===== src/rtl/restoring_div8.sv =====
// restoring_div8: sequential unsigned restoring divider.
// One shift plus one trial subtraction per cycle, so a division takes WIDTH
// iterations. A start/busy/done handshake accepts one division at a time.
// Quotient, remainder and div_by_zero only change when a division completes
// or on reset, so they never show partial values.
module restoring_div8 #(
  parameter int WIDTH = 8
) (
  input  logic             clk,
  input  logic             rst,
  input  logic             start,
  input  logic [WIDTH-1:0] dividend,
  input  logic [WIDTH-1:0] divisor,
  output logic             busy,
  output logic             done,
  output logic [WIDTH-1:0] quotient,
  output logic [WIDTH-1:0] remainder,
  output logic             div_by_zero
);

  localparam int CW = $clog2(WIDTH + 1);

  typedef enum logic [1:0] {
    IDLE,
    RUN,
    DONE
  } state_t;

  state_t           state_q;
  logic [WIDTH-1:0] remAcc_q;
  logic [WIDTH-1:0] qAcc_q;
  logic [WIDTH-1:0] divisor_q;
  logic [CW-1:0]    count_q;
  logic [WIDTH-1:0] quotient_q;
  logic [WIDTH-1:0] remainder_q;
  logic             busy_q;
  logic             done_q;
  logic             dbz_q;

  // Next-iteration datapath. The running remainder is always below the
  // divisor, so after the shift it fits in WIDTH+1 bits, and the shifted and
  // trial values are carried at that width so the shift can never overflow.
  // A negative trial shows up as bit WIDTH set.
  logic [WIDTH:0]   shiftedRem_d;
  logic [WIDTH:0]   trial_d;
  logic [WIDTH-1:0] remAcc_d;
  logic [WIDTH-1:0] qAcc_d;

  // One restoring step: shift, trial-subtract, keep or restore.
  always_comb begin
    shiftedRem_d = {remAcc_q, qAcc_q[WIDTH-1]};
    trial_d      = shiftedRem_d - {1'b0, divisor_q};
    qAcc_d       = {qAcc_q[WIDTH-2:0], ~trial_d[WIDTH]};
    if (trial_d[WIDTH]) begin
      remAcc_d = shiftedRem_d[WIDTH-1:0];
    end else begin
      remAcc_d = trial_d[WIDTH-1:0];
    end
  end

  // Control FSM with registered handshake and result outputs.
  always_ff @(posedge clk) begin
    if (rst) begin
      state_q     <= IDLE;
      remAcc_q    <= '0;
      qAcc_q      <= '0;
      divisor_q   <= '0;
      count_q     <= '0;
      quotient_q  <= '0;
      remainder_q <= '0;
      busy_q      <= 1'b0;
      done_q      <= 1'b0;
      dbz_q       <= 1'b0;
    end else begin
      done_q <= 1'b0;
      case (state_q)
        IDLE, DONE: begin
          state_q <= IDLE;
          if (start) begin
            if (divisor != '0) begin
              divisor_q <= divisor;
              remAcc_q  <= '0;
              qAcc_q    <= dividend;
              count_q   <= CW'(WIDTH);
              busy_q    <= 1'b1;
              state_q   <= RUN;
            end else begin
              quotient_q  <= '1;
              remainder_q <= dividend;
              dbz_q       <= 1'b1;
              done_q      <= 1'b1;
              state_q     <= DONE;
            end
          end
        end
        RUN: begin
          remAcc_q <= remAcc_d;
          qAcc_q   <= qAcc_d;
          count_q  <= count_q - CW'(1);
          if (count_q == CW'(1)) begin
            // The old div_by_zero flag is held with the old results and only
            // cleared when this new, valid result is published.
            quotient_q  <= qAcc_d;
            remainder_q <= remAcc_d;
            dbz_q       <= 1'b0;
            busy_q      <= 1'b0;
            done_q      <= 1'b1;
            state_q     <= DONE;
          end
        end
        default: begin
          state_q <= IDLE;
          busy_q  <= 1'b0;
        end
      endcase
    end
  end

  assign busy        = busy_q;
  assign done        = done_q;
  assign quotient    = quotient_q;
  assign remainder   = remainder_q;
  assign div_by_zero = dbz_q;

endmodule


===== config.mk =====
export PLATFORM = ihp-sg13g2
export DESIGN_NAME = restoring_div8
export DESIGN_NICKNAME = d
export VERILOG_FILES = /design/src/rtl/restoring_div8.sv
export SDC_FILE = /design/constraint.sdc
export NUM_CORES = 1
export LEC_CHECK = 0
export BUFFER_PORTS_ARGS = -buffer_cell sg13g2_buf_2
export CAP_MARGIN = 25
export CORE_MARGIN = 30
export CORE_UTILIZATION = 57
export DETAILED_ROUTE_END_ITERATION = 16
export PLACE_DENSITY = 0.9
export SLEW_MARGIN = 15
export SYNTH_ARGS = -nofsm -noshare
export SYNTH_HDL_FRONTEND = slang
export SYNTH_SLANG_ARGS = --single-unit

===== constraint.sdc =====
create_clock -name clk -period 2.4 [get_ports clk]
set_input_delay 0.48 -clock clk [delete_from_list [all_inputs] [get_ports clk]]
set_output_delay 0.48 -clock clk [all_outputs]
set_load 0.1 [all_outputs]

==> flow_summary.ini, run 1 <==
[timing]
slew_headroom_pct = 81.39
drv_fanout = 0
finalSetupViolations = 0
hold_viol = 0
period_needed_ps = 1877
report.final.slew_viol_count = 0
rsz0062_at_grt = false
tightest_slew_ps = 466.6
finalCritPeriodShare_pct = 78.21
max_freq_ghz = 0.5328
finClkSkew_ps = 5.120
tns_ps = 0

[setup_path]
cp.required_ps = 2510
cp.arrival_ps = 1980
critPathMaxFanout = 8
cp_slowest_cell = a221oi_1
path_class = flip-flop to flip-flop
rr_startpoint = remAcc_q[1]
cp-end-kind = flip-flop
crit_path_start_kind = flip-flop
path_cells = nand2b_1 > a221oi_1 > a221oi_1 > nand3b_1 > and3_1 > buf_1 > or4_1 > nand3_1
r2r_cells = 8
regToRegEndpoint = remAcc_q[0]
ff2ff_setup_slack_ps = 520
cpMostUsedCell = a221oi_1
slowest_delay_ps = 260

[synth]
yosys_warnings = 1
synthDistinctLibCells = 30
ys_ff_latch = 49
syn_area_sq_mm = 0.005699
synthCells = 401
post-synth-top-area-fraction_pct = 42.12
ys_seq_area_share_pct = 42.12
synth_flop_cell = dfrbpq_1
synth_area_per_cell_sq_um = 14.21
synthTopCellsByArea = dfrbpq_1 42%, a21oi_1 6.0%, nor2_1 6.0%
synth_area_leader_cell = dfrbpq_1

[routing]
routed_wl_um = 11710
ant_nets = 0
wl_metal2_um = 6086
first_pass_iters = 4
routed-wl-metal3_um = 5079
routedWlPerCell_um = 23.15
drcViolationCount = 0
drtIter0Drc = 280
vias = 3093
dr_wl_metal4_um = 485
via_per_inst = 6.113

[floorplan]
nWellTaps = 0
start_util_pct = 58.36
fp.dieW_um = 160.0
io_pins = 38
die_area_sq_mm = 0.02560
num_rows = 26
die_height_um = 160.0
core_area_sq_mm = 0.009765

[placed_design]
dpl.hpwl_um = 9458
placed_cell_area_sq_mm = 0.006356
gp_congestion = 0.5140
portBuffers = 37

[clocking]
clk_pin_slew_ps = 50
ctsHtreeMaxLevel = 3
tritoncts = done
clock_latency_ps = 230
postCtsSetupRepairBufs = 0
ctsRootBufferMaster = buf_4
cts.path.max_buffers = 2
cts_buffers = 9
ctsHoldBuffers = 0
ctsResizeCount = 0
cts_sinks = 49

[outcome]
status = finished clean

[finish]
antennaDiodeCount = 0
area_delta_synth_final_pct = 14.49
design_area_sq_mm = 0.006525
multi_input_area_sq_mm = 0.002945
regArea_sq_mm = 0.002400
drive_above_1_share_pct = 9.486
fillers = 513
layout.nets = 520

[hold_path]
timing.hold.worst_path_depth = 2
worstHoldEndpoint = quotient[2]
hp-start = quotient[2]
hold_class = flip-flop to flip-flop

[power]
p_total_mw = 1.902
peakVddDrop_uv = 3982
p_per_area_mw_per_mm2 = 291.4
total_leakage_power_nw = 226.8

[global_routing]
grt-ovfl-total = 0
grt_start_max_net_pins = 9
antenna_found_initial = 0
grt_pass1_wl_um = 18510
track_usage_pct = 6.151
grt_pass1_vias = 2955

[run]
cap_violations = 0
[metrics by stage]
| stage | setup slack (ps) | utilization, % | hold WS [ps] | cells |
|---|---|---|---|---|
| 5_1_grt | 361.0 | 66.82 | 306.9 | 506 |
| 6_report | 523.0 | 66.82 | 291.0 | 506 |
| 3_5_place_dp | 368.5 | 65.09 | 279.3 | 490 |
| 3_3_place_gp | 470.8 | 65.09 | 273.7 | 490 |
| 2_1_floorplan | 789.1 | - | 287.8 | 449 |
| 4_1_cts | 540.6 | 66.82 | 293.3 | 506 |
[logic make-up (layout without fill, tap and decap cells)]
logic type	count (synthesis)	after routing	synth area share, %
other	1	49	0.1274
AO/OA/AOI/OAI	98	98	17.63
AND/OR/NAND/NOR	189	189	28.50
buffers and inverters	45	102	6.081
flip-flops	49	49	42.12
multiplexers	11	11	3.502
XOR/XNOR	8	8	2.038
[placed cells by master (no fill, tap or decap), types with 11 or more instances in the layout]
master,count
a21oi_1,38
a221oi_1,12
buf_1,29
buf_2,37
dfrbpq_1,49
inv_1,27
mux2_1,11
nand2_1,40
nand2b_1,13
nand3_1,20
nor2_1,47
nor3_1,29
o21ai_1,30
tiehi,49
[worst max path at each step]
| stage | from | to | slack (ps) |
|---|---|---|---|
| 2_1_floorplan | divisor[4] | remAcc_q[0] | 790 |
| 3_3_place_gp | divisor[4] | remainder[0] | 470 |
| 3_5_place_dp | divisor[4] | remainder[6] | 370 |
| 4_1_cts | remAcc_q[1] | remAcc_q[0] | 540 |
| 5_1_grt | remAcc_q[1] | remainder[6] | 360 |
| 6_report | remAcc_q[1] | remAcc_q[0] | 520 |
[worst max-delay path, delay by kind of cell (launching register included)]
kind | cells | cell delay, ps
buffers and inverters | 1 | 170
DFF | 1 | 240
AOI/OAI and AO/OA | 2 | 430
and+or+nand+nor | 5 | 900
[cell usage after synthesis (2+ instances only)]
master and n:
dfrbpq_1 49, nor2_1 47, nand2_1 40, a21oi_1 38, o21ai_1 30, nor3_1 29, buf_1 20, inv_1 20
nand3_1 20, nand2b_1 13, a221oi_1 12, mux2_1 11, nor2b_1 10, a22oi_1 9, a21o_1 8, and2_1 7
nor4_1 7, xnor2_1 6, nand4_1 4, or3_1 4, nand3b_1 3, and3_1 2, buf_2 2, buf_4 2
or4_1 2, xor2_1 2
[power by group]
group | switching [mW] | total (mW) | internal [mW]
Combinational | 0.239 | 0.370 | 0.132
Clock | 0.188 | 0.335 | 0.147
Sequential | 0.0316 | 1.20 | 1.16
[state kept, by name, indices dropped and copies added, names as in the netlist]
register	flops
busy	1
done	1
remainder	8
count_q	4
divisor_q	8
remAcc_q	8
div_by_zero	1
state_q	2
qAcc_q	8
quotient	8
[final cells by class]
cell class	instances	share of cell area, %
inverters	20	1.669
repair buffers	66	8.370
multi-input cells	306	45.13
flip-flops and latches	49	36.79
clock inverters	7	0.5840
clock buffers	9	2.002
tie cells	49	5.451
[layer usage]
layer   vias up  GRT usage (%)  share of wire (%)
Metal1     1599              -                  -
Metal3      101          9.376                 43
Metal5        -              0               0.52
Metal4        4              0                4.1
Metal2     1389          15.96                 52
Note: power is estimated with default switching activity, not from simulation.
==> run 2: changes to the inputs <==
- clock period: 2.4 -> 1.8 ns (I/O delays scaled with it)
==> run 2 against run 1 <==
Maximum frequency rose by 8.9%. Sequential power rose by 33%. Setup slack got worse by 450 ps. Critical path type unchanged. Highest routed layer unchanged.
==> flow_summary.ini, run 2 (synthesis gave the netlist of run 1 again) <==
[power]
clockPowerShare_pct = 17.4
total_leakage_power_nw = 224.7
swShare_pct = 24.37
p_per_area_mw_per_mm2 = 387.6
internal-power_mw = 1.943
peakVddDrop_uv = 4291
p_total_mw = 2.570
switchingPower_mw = 0.6261
sequentialPowerShare_pct = 62.1
pwr-share-comb_pct = 20.5

[placed_design]
portBuffers = 37
gp_congestion = 0.5153
dpl.hpwl_um = 9829
pre_cts_ws_ps = 27.63

[floorplan]
die_area_sq_mm = 0.02560
core_area_sq_mm = 0.009765
io_pins = 38
start_util_pct = 58.36
fp.dieW_um = 160.0
die_height_um = 160.0
nWellTaps = 0
num_rows = 26

[timing]
period_needed_ps = 1724
hold_viol = 0
finalWorstSetupSlack_ps = 75.64
finalCritPeriodShare_pct = 95.80
report.final.slew_viol_count = 0
whs_ps = 288.5
finalSetupViolations = 0
finClkSkew_ps = 9.155
tns_ps = 0
tightest_slew_ps = 293.7
slew_headroom_pct = 88.29
max_freq_ghz = 0.5799
drv_fanout = 0

[finish]
final_cell_mix = 49 x dfrbpq_1, 49 x tiehi, 47 x nor2_1, 40 x nand2_1, 39 x buf_2
final_util_pct = 67.89
layout.nets = 532
antennaDiodeCount = 0
area_delta_synth_final_pct = 16.33
drive_above_1_share_pct = 10.23

[clocking]
ctsRootBufferMaster = buf_4
cts_sinks = 49
cts_buffers = 9
ctsHoldBuffers = 0
clock_latency_ps = 230
tritoncts = done
ctsHtreeMaxLevel = 3
cts.path.max_buffers = 2
clk_pin_slew_ps = 60

[routing]
drcViolationCount = 0
vias = 3213
ant_nets = 0
via_per_inst = 6.203
routedWlPerCell_um = 23.66
routed_wl_um = 12260
first_pass_iters = 4
drtIter0Drc = 262

[setup_path]
cp_slowest_cell = dfrbpq_1
crit_buf_inv = 3
rr_startpoint = remAcc_q[1]
cp.required_ps = 1900
crit_family = simple AND/OR/NAND/NOR gates
slowest_delay_ps = 250
cp-end-kind = flip-flop
cp.arrival_ps = 1820
cpMostUsedCell = nand3_1
startpoint = remAcc_q[1]
critPathMaxFanout = 7
crit_path_start_kind = flip-flop
path_class = flip-flop to flip-flop
path_cells = nor2b_1 > a221oi_1 > buf_1 > a221oi_1 > nand3b_1 > buf_4 > nand3_1 > buf_1 > nand3_1 > nand3_1

[global_routing]
grt_start_max_net_pins = 9
track_usage_pct = 6.425
grt_pass1_vias = 3103
grt_pass1_wl_um = 19330
grt-ovfl-total = 0
antenna_found_initial = 0

[hold_path]
hold_class = flip-flop to flip-flop
hp-start = quotient[7]

[outcome]
status = finished clean

[run]
cap_violations = 0
==> run 2: path summary, 6_finish.rpt <==
path                               endpoint  cells past startpoint  slack (ps)
worst max-delay path            remAcc_q[4]                     10          80
worst min-delay path            quotient[7]                      2         290
worst max register to register  remAcc_q[4]                     10          80
worst min register to register  quotient[7]                      2         290
==> run 2: routing by layer <==
layer / track usage (%) / vias up / wire length [um]
Metal3: 9.835 / 148 / 5244
Metal2: 16.43 / 1443 / 6181
Metal1: - / 1617 / -
Metal4: 0.1910 / 5 / 786
Metal5: 0 / - / 46
==> run 2: metrics by stage <==
stage                     area (sq um)  cells
after global placement            6370    492
after floorplan                   6047    449
after detailed placement          6370    492
final                             6630    518
after global routing              6630    518
after CTS                         6546    509
==> run 2: repair_timing <==
action	CTS	global route
setup buffers	1	9
pin swaps	2	4
setup endpoints to repair	2	13
gates resized for setup	0	4
==> run 2: worst register-to-register path, stage delays in order (launching register included) <==
cell and delay [ps]:
dfrbpq_1 250, nor2b_1 180, a221oi_1 80, buf_1 100, a221oi_1 180, nand3b_1 120
buf_4 110, nand3_1 200, buf_1 190, nand3_1 70, nand3_1 90
==> run 2: cell type report <==
type | instances | area, sq um
clock buffer | 9 | 130.6
clock inverter | 7 | 38.10
fill | 491 | 3135
inverter | 20 | 108.9
multi-input combinational | 306 | 2952
sequential | 49 | 2400
tie | 49 | 355.6
timing repair buffer | 78 | 644.1
==> run 2: power groups by stage <==
stage / clock network [mW] / registers, mW / logic [mW]
6_report: 0.447 / 1.59 / 0.527
3_5_place_dp: 0 / 1.62 / 0.488
4_1_cts: 0.466 / 1.59 / 0.491
5_1_grt: 0.500 / 1.60 / 0.573
2_1_floorplan: 0 / 1.65 / 0.341
3_3_place_gp: 0 / 1.61 / 0.470
